### config.mk
export PLATFORM = asap7
export DESIGN_NAME = keypad_debounce_encoder_flat
export DESIGN_NICKNAME = d
export VERILOG_FILES = /design/src/rtl/keypad_debounce_encoder_if.sv /design/src/rtl/keypad_debounce_encoder.sv /design/src/flat_wrapper.sv
export SDC_FILE = /design/constraint.sdc
export NUM_CORES = 1
export LEC_CHECK = 0
export ABC_CLOCK_PERIOD_IN_PS = 680
export BUFFER_PORTS_ARGS = -buffer_cell BUFx2_ASAP7_75t_R
export CORE_UTILIZATION = 43
export CORNER = TC
export DETAILED_ROUTE_END_ITERATION = 12
export GPL_ROUTABILITY_DRIVEN = 0
export GPL_TIMING_DRIVEN = 0
export PLACE_DENSITY = 0.72
export SLEW_MARGIN = 5
export SYNTH_ARGS = -nofsm -noshare
export SYNTH_HDL_FRONTEND = slang
export SYNTH_SLANG_ARGS = --single-unit
### constraint.sdc
# times in ps, capacitances in fF
create_clock -name clk -period 680 [get_ports clk]
set_clock_uncertainty 5 [all_clocks]
set_input_delay 136 -clock clk [delete_from_list [all_inputs] [get_ports clk]]
set_output_delay 136 -clock clk [all_outputs]
set_load 2 [all_outputs]
### src/rtl/keypad_debounce_encoder_if.sv
// Keypad bus: raw one-hot key lines in, debounced digit / strobe / status out.
// master = encoder side, slave = keypad driver + downstream consumer side.
interface keypad_debounce_encoder_if;
  logic [9:0] key_raw;
  logic [3:0] key_code;
  logic       key_valid;
  logic       key_held;
  logic       key_err;

  modport master (input key_raw, output key_code, key_valid, key_held, key_err);
  modport slave  (output key_raw, input key_code, key_valid, key_held, key_err);
endinterface

### src/rtl/keypad_debounce_encoder.sv
// Synchronise, debounce and encode a 10-key one-hot keypad into a digit plus one-cycle strobe.
// Optional multi-key error flag is built only when MULTIKEY_ERR_EN is defined.
module keypad_debounce_encoder #(
  parameter int DEB_CYCLES = 8,
  parameter int CNT_W      = 4
) (
  input  logic                             clk,
  input  logic                             rst_n,
  keypad_debounce_encoder_if.master        kp
);

  typedef enum logic [1:0] {
    IDLE     = 2'd0,
    DEBOUNCE = 2'd1,
    PRESSED  = 2'd2,
    RELEASE  = 2'd3
  } state_e;

  // The capture cycle in IDLE is the first stable sample, so DEBOUNCE fires one count early.
  localparam logic [CNT_W-1:0] CNT_PRESS = CNT_W'(DEB_CYCLES - 2);
  localparam logic [CNT_W-1:0] CNT_REL   = CNT_W'(DEB_CYCLES - 1);

  function automatic logic is_onehot(input logic [9:0] v);
    return (v != 10'd0) && ((v & (v - 10'd1)) == 10'd0);
  endfunction

  function automatic logic [3:0] encode(input logic [9:0] v);
    logic [3:0] idx;
    idx = 4'd0;
    for (int i = 0; i < 10; i++) begin
      if (v[i]) begin
        idx = 4'(i);
      end
    end
    return idx;
  endfunction

  logic [9:0]       sync1_q;
  logic [9:0]       sync2_q;
  logic [1:0]       sync_vld_q;
  logic             armed_q;
  state_e           state_q;
  logic [CNT_W-1:0] cnt_q;
  logic [9:0]       cap_q;
  logic [3:0]       key_code_q;
  logic             key_valid_q;
  logic             key_held_q;

  logic [9:0] s;
  logic       s_vld;
  logic       s_onehot;

  assign s        = sync2_q;
  assign s_vld    = sync_vld_q[1];
  assign s_onehot = is_onehot(s);

  // Two-flop synchroniser; sync_vld_q marks when s carries real keypad samples after reset.
  always_ff @(posedge clk or negedge rst_n) begin
    if (!rst_n) begin
      sync1_q    <= 10'd0;
      sync2_q    <= 10'd0;
      sync_vld_q <= 2'b00;
    end else begin
      sync1_q    <= kp.key_raw;
      sync2_q    <= sync1_q;
      sync_vld_q <= {sync_vld_q[0], 1'b1};
    end
  end

  // Press/release FSM with registered strobe, code and held outputs.
  always_ff @(posedge clk or negedge rst_n) begin
    if (!rst_n) begin
      state_q     <= IDLE;
      armed_q     <= 1'b0;
      cnt_q       <= '0;
      cap_q       <= 10'd0;
      key_code_q  <= 4'd0;
      key_valid_q <= 1'b0;
      key_held_q  <= 1'b0;
    end else begin
      key_valid_q <= 1'b0;
      case (state_q)
        IDLE: begin
          key_held_q <= 1'b0;
          // A key held through reset must be released before it can be accepted.
          if (!armed_q) begin
            if (s_vld && (s == 10'd0)) begin
              armed_q <= 1'b1;
            end
          end else if (s_onehot) begin
            cap_q   <= s;
            cnt_q   <= '0;
            state_q <= DEBOUNCE;
          end
        end
        DEBOUNCE: begin
          key_held_q <= 1'b0;
          if (s == cap_q) begin
            if (cnt_q == CNT_PRESS) begin
              state_q     <= PRESSED;
              key_valid_q <= 1'b1;
              key_code_q  <= encode(cap_q);
            end else begin
              cnt_q <= cnt_q + 1'b1;
            end
          end else if (s_onehot) begin
            cap_q <= s;
            cnt_q <= '0;
          end else begin
            state_q <= IDLE;
          end
        end
        PRESSED: begin
          if (s != cap_q) begin
            state_q    <= RELEASE;
            cnt_q      <= '0;
            key_held_q <= 1'b0;
          end else begin
            key_held_q <= 1'b1;
          end
        end
        RELEASE: begin
          key_held_q <= 1'b0;
          if (s == 10'd0) begin
            if (cnt_q == CNT_REL) begin
              state_q <= IDLE;
            end else begin
              cnt_q <= cnt_q + 1'b1;
            end
          end else begin
            cnt_q <= '0;
          end
        end
        default: begin
          state_q    <= IDLE;
          key_held_q <= 1'b0;
        end
      endcase
    end
  end

`ifdef MULTIKEY_ERR_EN
  logic key_err_q;

  // Multi-key level flag, independent of the FSM.
  always_ff @(posedge clk or negedge rst_n) begin
    if (!rst_n) begin
      key_err_q <= 1'b0;
    end else begin
      key_err_q <= (s != 10'd0) && !s_onehot;
    end
  end

  assign kp.key_err = key_err_q;
`else
  assign kp.key_err = 1'b0;
`endif

  assign kp.key_code  = key_code_q;
  assign kp.key_valid = key_valid_q;
  assign kp.key_held  = key_held_q;

endmodule

### src/flat_wrapper.sv
// flat-port wrapper written by rule: the top's interface ports become plain ports
module keypad_debounce_encoder_flat 
#(
  parameter int DEB_CYCLES = 8,
  parameter int CNT_W      = 4
)
  (clk, rst_n, kp_key_raw, kp_key_code, kp_key_valid, kp_key_held, kp_key_err);
  keypad_debounce_encoder_if kp_i ();
  input  logic clk;
  input  logic rst_n;
  input wire logic [$bits(kp_i.key_raw)-1:0] kp_key_raw;
  output wire logic [$bits(kp_i.key_code)-1:0] kp_key_code;
  output wire logic [$bits(kp_i.key_valid)-1:0] kp_key_valid;
  output wire logic [$bits(kp_i.key_held)-1:0] kp_key_held;
  output wire logic [$bits(kp_i.key_err)-1:0] kp_key_err;
  assign kp_i.key_raw = kp_key_raw;
  assign kp_key_code = kp_i.key_code;
  assign kp_key_valid = kp_i.key_valid;
  assign kp_key_held = kp_i.key_held;
  assign kp_key_err = kp_i.key_err;
  keypad_debounce_encoder #(.DEB_CYCLES(DEB_CYCLES), .CNT_W(CNT_W)) u_core (.clk(clk), .rst_n(rst_n), .kp(kp_i));
endmodule
==> results of run 1 <==
-- power groups by stage --
stage                     combinational (W)  sequential, W   clock, W
after floorplan                  0.00000680      0.0000568          0
after global placement           0.00000956      0.0000570          0
after detailed placement         0.00000969      0.0000571          0
after CTS                        0.00000971      0.0000551  0.0000401
after global routing              0.0000104      0.0000553  0.0000418
final                            0.00000970      0.0000551  0.0000391
-- worst paths after layout --
check | endpoint | slack, ps | cells past startpoint
setup / recovery | u_core.state_q[0] | 307 | 7
hold / removal | u_core.sync_vld_q[1] | 33 | 1
setup reg to reg | u_core.state_q[0] | 307 | 7
hold reg to reg | u_core.sync_vld_q[1] | 33 | 1
max in group asynchronous | u_core.s[8] | 519 | 1
min in group asynchronous | u_core.cnt_q[1] | 103 | 1
-- state kept, by name (all words and copies together), names as in the netlist --
name                 cells
u_core.cap_q            10
u_core.kp.key_held       1
u_core.sync_vld_q        2
u_core.armed_q           1
u_core.state_q           2
u_core.cnt_q             4
u_core.kp.key_code       4
u_core.sync1_q          10
u_core.s                10
u_core.kp.key_valid      1
-- metrics by stage --
stage	total power (W)	hold slack [ps]	instances
finish	0.000104	33.4	333
global route	0.000107	36.8	333
CTS	0.000105	33.7	333
detailed placement	0.0000667	42.0	325
global placement	0.0000665	41.7	325
floorplan	0.0000636	41.6	246
-- layer usage --
metal	global-route usage, %	vias to the layer above	share of wire (%)
M1	-	736	-
M2	11.0	1032	38
M3	11.5	64	53
M4	2.15	9	7.1
M5	1.67	0	2.3
M6	0	0	0
M7	0	-	0
-- layout make-up --
cell class,count,area [um2],share of cell area [%]
multi-input combinational,111,12.0,32.2
buffer,7,0.744,2.00
tie,47,2.06,5.53
clock buffer,6,0.539,1.45
timing repair buffer,17,1.24,3.34
sequential,45,17.1,45.9
inverter,36,1.57,4.24
tap,62,1.81,4.87
clock inverter,2,0.160,0.432
-- synthesized netlist by cell type --
| cell | count |
|---|---|
| DFFASRHQNx1 | 45 |
| INVx1 | 36 |
| NAND2x1 | 16 |
| AO21x1 | 12 |
| AND2x2 | 11 |
| OAI21x1 | 9 |
| OA21x2 | 8 |
| OA211x2 | 6 |
| AND3x1 | 5 |
| AOI21x1 | 5 |
| OR2x2 | 5 |
| OR4x1 | 5 |
| XOR2x2 | 5 |
| AND4x1 | 3 |
| BUFx2 | 3 |
| NAND3x1 | 3 |
| NOR3x1 | 3 |
| OR3x1 | 3 |
| XNOR2x2 | 3 |
| AO221x1 | 2 |
| BUFx4f | 2 |
| BUFx6f | 2 |
| MAJx2 | 2 |
| NOR2x1 | 2 |
| AOI211x1 | 1 |
| OR5x2 | 1 |
| TIEHIx1 | 1 |
| TIELOx1 | 1 |
| XOR2x1 | 1 |
-- logic make-up (layout without fill, tap and decap cells) --
family,count (synthesis),count (layout),share of synthesized area [%]
other cells,2,47,0.278
simple gates,57,57,17.8
fa+ha+maj,2,2,0.835
buf+inv,43,68,7.37
flops,45,45,54.3
xor+xnor,9,9,4.64
compound gates,43,43,14.8
==> flow_metrics.env, run 1 <==
export IMPL_clk_latency_ps=56
export IMPL_dr_wl_m4_um=31
export IMPL_ir_drop_v=0.000658
export IMPL_diodes=0
export IMPL_drtAntennaViolNets=0
export IMPL_cts_sinks=45
export IMPL_grt_pass1_vias=1828
export IMPL_hp_class="reg -> reg"
export IMPL_firstDrtPassIters=2
export IMPL_tns_ps=0
export IMPL_fill_cells=385
export IMPL_crit_chain="XOR2x2, OR4x1, OR4x1, BUFx6f, OA211x2, OA211x2, AOI211x1"
export IMPL_r2r_start="u_core.cap_q[9]"
export IMPL_yosysTopAreaCell="DFFASRHQNx1"
export IMPL_final_core_util_pct=52.4
export IMPL_route_m3_wl_um=230
export IMPL_grt_max_degree=46
export IMPL_hold_start="u_core.sync_vld_q[0]"
export IMPL_cellLeakagePower_nw=25.7
export IMPL_globalRouteOverflowTotal=0
export IMPL_root_buffer="BUFx2"
export IMPL_vias_per_cell=5.53
export IMPL_cts_tree="built"
export IMPL_synth_seq_area_share_pct=54.3
export IMPL_fp_dieH_um=10.6
export IMPL_dr_first_iter_drc_count=29
export IMPL_grt_pass1_wl_um=779
export IMPL_pwr_share_clk_pct=37.6
export IMPL_place_area_um2=36.5
export IMPL_hold_viol=0
export IMPL_synth_top_area_share_pct=54.3
export IMPL_dp_hpwl_um=335
export IMPL_worstSetupPathType="reg -> reg"
export IMPL_core_area_um2=71.0
export IMPL_rows=31
export IMPL_drc=0
export IMPL_track_usage_pct=5.41
export IMPL_setup_slack_ps=307
export IMPL_io_pin_count=19
export IMPL_status="completed"
export IMPL_crit_family="compound AO/OA/AOI/OAI gates"
export IMPL_end_kind="flop"
export IMPL_dp_slack_ps=307
export IMPL_m2Wirelength_um=166
export IMPL_syn_avg_cell_area_um2=0.156
export IMPL_fin_area_um2=37.1
export IMPL_wl_per_cell_um=1.32
export IMPL_period_needed_ps=373
export IMPL_combinationalPowerShare_pct=9.3
export IMPL_netlist_area_um2=31.4
export IMPL_finish_net_count=282
export IMPL_p_int_w=0.0000710
export IMPL_max_cap_violations=0
export IMPL_cts_buffers=5
export IMPL_rsz0062_at_grt="no"
export IMPL_tightest_slew_ps=199
export IMPL_final_common_cell="TIEHIx1"
export IMPL_ys_ff_latch=45
export IMPL_die_area_um2=111
export IMPL_cts_htree_levels=2
export IMPL_die_x_um=10.6
export IMPL_cts_hold_buffers_added=0
export IMPL_start_kind="flop"
export IMPL_p_sw_share_pct=31.6
export IMPL_yosysWarnings=1
export IMPL_final_cell_mix="TIEHIx1, DFFASRHQNx1, INVx1"
export IMPL_crit_arrival_ps=400
export IMPL_area_growth_pct=18.2
export IMPL_clk_pin_slew_ps=42
export IMPL_critPathMaxStageDelay_ps=83
export IMPL_slew_headroom_pct=37.8
export IMPL_critPathRequiredTime_ps=707
export IMPL_clock_fmax_mhz=2680
export IMPL_p_sw_w=0.0000329
export IMPL_synthCells=201
export IMPL_p_seq_share_pct=53.0
export IMPL_slew_violations=0
export IMPL_setup_viol=0
export IMPL_cp_num_buf_inv=1
export IMPL_cts_setup_buffers=0
export IMPL_synth_area_leaders="DFFASRHQNx1, INVx1, NAND2x1"
export IMPL_vias=1841
export IMPL_drive_gt1_share_pct=26.9
export IMPL_path_max_fanout=8
export IMPL_startpoint="u_core.cap_q[9]"
export IMPL_start_util_pct=44.3
export IMPL_numPortBuffers=17
export IMPL_totalWireLength_um=438
export IMPL_period_share_pct=54.9
export IMPL_synth_cell_type_count=29
export IMPL_slowest_stage="DFFASRHQNx1"
export IMPL_p_per_area_nw_per_um2=2800
export IMPL_cts_path_max_buffers=2
export IMPL_cts_resized=0
Power figures use the tool's default switching activity.
==> run 2, diff against run 1 <==
--- a/config.mk
+++ b/config.mk
@@ -5,14 +5,15 @@
 export SDC_FILE = /design/constraint.sdc
 export NUM_CORES = 1
 export LEC_CHECK = 0
-export ABC_CLOCK_PERIOD_IN_PS = 680
+export ABC_AREA = 1
+export ABC_CLOCK_PERIOD_IN_PS = 300
 export BUFFER_PORTS_ARGS = -buffer_cell BUFx2_ASAP7_75t_R
 export CORE_UTILIZATION = 43
 export CORNER = TC
 export DETAILED_ROUTE_END_ITERATION = 12
 export GPL_ROUTABILITY_DRIVEN = 0
 export GPL_TIMING_DRIVEN = 0
-export PLACE_DENSITY = 0.72
+export PLACE_DENSITY = 0.74
 export SLEW_MARGIN = 5
 export SYNTH_ARGS = -nofsm -noshare
 export SYNTH_HDL_FRONTEND = slang
==> constraint.sdc (replaced) <==
# times in ps, capacitances in fF
create_clock -name clk -period 300 [get_ports clk]
set_clock_uncertainty 5 [all_clocks]
set_input_delay 60 -clock clk [delete_from_list [all_inputs] [get_ports clk]]
set_output_delay 60 -clock clk [all_outputs]
set_load 2 [all_outputs]
==> flow_metrics.env, run 2 <==
export IMPL_period_share_pct=110
export IMPL_crit_arrival_ps=365
export IMPL_violations="negative setup slack"
export IMPL_grt_max_degree=46
export IMPL_cts_sinks=45
export IMPL_synth_area_leaders="DFFASRHQNx1, OAI21x1, NOR2x1"
export IMPL_status="finished with violations"
export IMPL_slew_violations=0
export IMPL_rsz0062_at_grt="yes"
export IMPL_final_core_util_pct=58.4
export IMPL_wl_per_cell_um=1.35
export IMPL_firstDrtPassIters=2
export IMPL_drc=0
export IMPL_p_per_area_nw_per_um2=5340
export IMPL_cp_num_buf_inv=2
export IMPL_fill_cells=444
export IMPL_critPathMaxStageDelay_ps=77
export IMPL_io_pin_count=19
export IMPL_cellLeakagePower_nw=39.9
export IMPL_totalWireLength_um=611
export IMPL_final_common_cell="TIEHIx1"
export IMPL_globalRouteOverflowTotal=0
export IMPL_rows=34
export IMPL_ir_drop_v=0.00228
export IMPL_yosysWarnings=1
export IMPL_crit_chain="NAND2x1, NOR2x2, NAND3x2, NOR2x1, XOR2x2, NOR2x2, NAND2x2, BUFx6f, BUFx12f, OAI21x1"
export IMPL_cp_common_cell="NOR2x2"
export IMPL_drtAntennaViolNets=0
export IMPL_synth_top_area_share_pct=45.3
export IMPL_fp_dieH_um=11.4
export IMPL_yosysTopAreaCell="DFFASRHQNx1"
export IMPL_synth_most_common_cell="INVx1"
export IMPL_cts_htree_levels=2
export IMPL_grt_pass1_vias=2246
export IMPL_die_area_um2=129
export IMPL_slowest_stage="DFFASRHQNx1"
export IMPL_syn_avg_cell_area_um2=0.145
export IMPL_synth_common_cells="INVx1, DFFASRHQNx1, NOR2x1, NAND2x1, OAI21x1"
export IMPL_netlist_area_um2=37.7
export IMPL_area_growth_pct=32.1
export IMPL_clk_pin_slew_ps=52
export IMPL_max_cap_violations=0
export IMPL_hp_class="in -> reg"
export IMPL_period_needed_ps=331
export IMPL_dp_cells=389
export IMPL_synth_seq_area_share_pct=45.3
export IMPL_die_x_um=11.4
export IMPL_diodes=0
export IMPL_grt_pass1_wl_um=1020
export IMPL_worstSetupPathType="reg -> reg"
export IMPL_synthCells=259
export IMPL_start_util_pct=44.2
export IMPL_clk_latency_ps=61
export IMPL_slew_headroom_pct=36.5
export IMPL_dp_hpwl_um=398
export IMPL_start_kind="flop"
export IMPL_ys_ff_latch=45
export IMPL_cts_tree="built"
export IMPL_synth_cell_type_count=29
export IMPL_setup_viol=20
export IMPL_cts_buffers=5
export IMPL_finalNonFillerCells=453
export IMPL_synth_flop_cell="DFFASRHQNx1"
export IMPL_end_kind="flop"
export IMPL_finish_net_count=396
export IMPL_tightest_slew_ps=203
export IMPL_critPathRequiredTime_ps=334
export IMPL_crit_family="simple AND/OR/NAND/NOR gates"
export IMPL_tns_ps=-387
export IMPL_path_max_fanout=5
export IMPL_setup_slack_ps=-30.9
export IMPL_track_usage_pct=6.22
export IMPL_root_buffer="BUFx2"
export IMPL_core_area_um2=85.3
export IMPL_hold_viol=0
export IMPL_final_cell_mix="TIEHIx1, INVx1, DFFASRHQNx1"
export IMPL_vias=2447
export IMPL_numPortBuffers=17
export IMPL_cts_path_max_buffers=2
export IMPL_clock_fmax_mhz=3020
export IMPL_dr_first_iter_drc_count=21
export IMPL_drive_gt1_share_pct=36.1
export IMPL_synthArstFlopShare_pct=100
export IMPL_vias_per_cell=5.40
[run 2: changes by cell type after synthesis, sizes merged, moves of 3 or more]
cell,change
OAI21,+16
NOR2,+32
OR2,-3
XNOR2,+7
OR4,-5
NAND3,+3
OA211,-6
OA21,-5
INV,+10
NAND2,+17
AND2,-6
AOI21,+4
[run 2: metrics by stage]
step	power, W	cell area (um2)	setup slack (ps)	hold slack, ps
global route	0.000274	49.8	-41.4	14.4
finish	0.000266	49.8	-30.9	17.8
detailed placement	0.000162	42.9	-52.1	41.9
CTS	0.000263	47.4	-26.5	0.801
global placement	0.000161	42.9	-48.0	41.6
floorplan	0.000154	39.6	-26.8	33.8
[run 2: cell families after synthesis]
family | Yosys count | synth area share [%]
simple gates | 90 | 24.4
other cells | 2 | 0.232
xor+xnor | 17 | 7.24
flops | 45 | 45.3
compound gates | 52 | 15.0
buf+inv | 53 | 7.86
[run 2: tightest hold or removal path: stages]
cell and delay [ps]:
BUFx2 15, BUFx2 17, BUFx2 17
[run 2: where the power goes]
| part | leakage, nW | switching, W | internal, W | total [W] |
|---|---|---|---|---|
| Clock | 0.824 | 0.0000704 | 0.0000254 | 0.0000958 |
| Sequential | 7.19 | 0.00000274 | 0.000120 | 0.000123 |
| Combinational | 31.9 | 0.0000257 | 0.0000211 | 0.0000469 |
| Total | 39.9 | 0.0000989 | 0.000167 | 0.000266 |
[run 2: what timing repair did]
action / 4_1_cts / 5_1_grt
pin swaps: 16 / 19
setup buffers: 23 / 13
endpoints found under the hold margin: 10 / 10
gates resized for setup: 9 / 11
hold buffers: 10 / 10
endpoints found under the setup margin: 20 / 20
gates cloned: 1 / 1
[run 2: metal layers]
metal  global-route usage, %  vias up  routed length, um
M7                         0        -                  0
M6                         0        0                  0
M5                      1.16        0                  7
M4                      2.11        7                 42
M3                      13.4       89                333
M2                      13.6     1361                227
M1                         -      990                  -
[run 2: final cells by class]
class / instances / area [um2] / area share [%]
plain buffers: 6 / 1.04 / 2.08
clock buffers: 5 / 0.365 / 0.732
clock inverters: 3 / 0.583 / 1.17
inverters: 46 / 2.03 / 4.07
multi-input cells: 159 / 18.4 / 37.0
flip-flops and latches: 45 / 17.1 / 34.3
well taps: 68 / 1.98 / 3.98
tie cells: 47 / 2.06 / 4.13
repair buffers: 74 / 6.27 / 12.6
[run 2: worst paths after layout]
kind	start	end	slack, ps	cells past startpoint
min in group asynchronous	rst_n	u_core.cnt_q[1]	22	1
worst max register to register	u_core.s[2]	u_core.cap_q[7]	-31	10
max in group asynchronous	rst_n	u_core.cap_q[7]	217	1
worst min-delay path	kp_key_raw[2]	u_core.sync1_q[2]	18	3
worst min register to register	u_core.sync1_q[7]	u_core.s[7]	34	1
worst max-delay path	u_core.s[2]	u_core.cap_q[7]	-31	10
==> run 3, diff against run 2 <==
--- a/config.mk
+++ b/config.mk
@@ -8,6 +8,7 @@
 export ABC_AREA = 1
 export ABC_CLOCK_PERIOD_IN_PS = 300
 export BUFFER_PORTS_ARGS = -buffer_cell BUFx2_ASAP7_75t_R
+export CORE_ASPECT_RATIO = 1.25
 export CORE_UTILIZATION = 43
 export CORNER = TC
 export DETAILED_ROUTE_END_ITERATION = 12
==> flow_metrics.env, run 3 (synthesized netlist as in run 2, its figures left out) <==
export IMPL_status="finished with violations"
export IMPL_violations="negative setup slack"
export IMPL_p_per_area_nw_per_um2=5140
export IMPL_diodes=0
export IMPL_io_pin_count=19
export IMPL_cts_path_max_buffers=2
export IMPL_end_kind="flop"
export IMPL_core_area_um2=85.3
export IMPL_cts_sinks=45
export IMPL_slew_headroom_pct=35.3
export IMPL_die_x_um=10.4
export IMPL_final_common_cell="TIEHIx1"
export IMPL_drive_gt1_share_pct=35.4
export IMPL_root_buffer="BUFx2"
export IMPL_period_needed_ps=325
export IMPL_clock_fmax_mhz=3080
export IMPL_path_max_fanout=5
export IMPL_drc=0
export IMPL_clk_pin_slew_ps=41
export IMPL_rsz0062_at_grt="yes"
export IMPL_whs_ps=8.48
export IMPL_cts_buffers=5
export IMPL_track_usage_pct=6.26
export IMPL_crit_chain="BUFx3, XNOR2x2, NAND3x2, INVx1, AOI21x1, AO21x2, NAND2x2, BUFx6f, BUFx12f, OAI21x1"
export IMPL_dp_hpwl_um=429
export IMPL_start_util_pct=44.2
export IMPL_drtAntennaViolNets=0
export IMPL_cellLeakagePower_nw=39.8
export IMPL_vias_per_cell=5.23
export IMPL_dr_first_iter_drc_count=24
export IMPL_cts_tree="built"
export IMPL_cts_htree_levels=2
export IMPL_dp_slack_ps=-55.3
export IMPL_dp_cells=397
export IMPL_numPortBuffers=17
export IMPL_period_share_pct=108
export IMPL_max_cap_violations=0
export IMPL_holdPathStages=2
export IMPL_wl_per_cell_um=1.36
export IMPL_crit_arrival_ps=355
export IMPL_finish_net_count=385
export IMPL_die_area_um2=129
export IMPL_fill_cells=421
export IMPL_vias=2347
export IMPL_setup_slack_ps=-25.0
export IMPL_critPathRequiredTime_ps=330
export IMPL_slew_violations=0
export IMPL_final_cell_mix="TIEHIx1, INVx1, DFFASRHQNx1"
export IMPL_area_growth_pct=30.7
export IMPL_critPathMaxStageDelay_ps=74
export IMPL_clk_latency_ps=55
export IMPL_rows=38
export IMPL_place_area_um2=43.1
export IMPL_grt_pass1_wl_um=1050
export IMPL_fp_dieH_um=12.5
export IMPL_hp_class="in -> reg"
export IMPL_grt_max_degree=46
export IMPL_finalNonFillerCells=449
export IMPL_firstDrtPassIters=2
export IMPL_globalRouteOverflowTotal=0
export IMPL_totalWireLength_um=609
export IMPL_power_total_w=0.000253
export IMPL_tightest_slew_ps=207
export IMPL_grt_pass1_vias=2377
export IMPL_setup_viol=20
export IMPL_r2r_cells=10
export IMPL_hold_viol=0
export IMPL_start_kind="flop"
export IMPL_fin_area_um2=49.3
export IMPL_ir_drop_v=0.00271
export IMPL_worstSetupPathType="reg -> reg"
export IMPL_slowest_stage="DFFASRHQNx1"
## run 3: cell count changes in the layout (fill, tap and decap cells not counted), moves of 2 or more
cell / before / now
BUFx2: 43 / 33
NAND2x1: 26 / 20
NAND2x2: 7 / 13
BUFx3: 30 / 28
BUFx6f: 8 / 10
INVx6: 2 / 0
## run 3: path summary, 6_finish.rpt
kind                                        start           endpoint  slack [ps]
worst max-delay path                  u_core.s[2]    u_core.cap_q[6]         -25
worst min-delay path                kp_key_raw[3]  u_core.sync1_q[3]           8
worst max register to register        u_core.s[2]    u_core.cap_q[6]         -25
worst min register to register  u_core.sync1_q[9]        u_core.s[9]          36
max in group asynchronous                   rst_n    u_core.cap_q[7]         214
min in group asynchronous                   rst_n  u_core.state_q[0]          25
## run 3: cell type report
cell class              instances  area (um2)  share of cell area [%]
clock buffers                   6       0.539                    1.10
flip-flops and latches         45        17.1                    34.6
well taps                      76        2.22                    4.50
clock inverters                 1      0.0875                   0.178
tie cells                      47        2.06                    4.17
inverters                      46        2.03                    4.11
repair buffers                 63        5.54                    11.2
multi-input cells             159        18.7                    38.0
plain buffers                   6        1.04                    2.10
## run 3: per-stage QoR
step / util (%) / setup TNS [ps]
floorplan: - / -357
detailed placement: 50.5 / -876
CTS: 57.1 / -336
finish: 57.7 / -326
global route: 57.7 / -561
global placement: 50.5 / -784
## run 3: repair_timing
item / 4_1_cts / 5_1_grt
setup buffers: 32 / 3
endpoints found under the hold margin: 10 / 0
hold buffers: 10 / 0
endpoints found under the setup margin: 20 / 20
pin swaps: 22 / 21
resized for setup: 24 / 4
gates cloned: 2 / 0
## run 3: per-layer routing
| layer | track usage [%] | vias up | wire length, um |
|---|---|---|---|
| M1 | - | 967 | - |
| M2 | 11.4 | 1287 | 197 |
| M3 | 15.7 | 80 | 373 |
| M4 | 1.61 | 13 | 27 |
| M5 | 1.32 | 0 | 11 |
| M6 | 0 | 0 | 0 |
| M7 | 0 | - | 0 |
## run 3: critical path, delay by kind of cell, from the launching register on
family	cells	cell delay [ps]
AND/OR/NAND/NOR	2	41
AO/OA/AOI/OAI	3	55
flip-flops	1	74
XOR/XNOR	1	38
buffers and inverters	4	87
## run 3: power breakdown
part	internal [W]	switching, W
sequential	0.000120	0.00000304
combinational	0.0000194	0.0000251
clock	0.0000299	0.0000554
total	0.000170	0.0000835
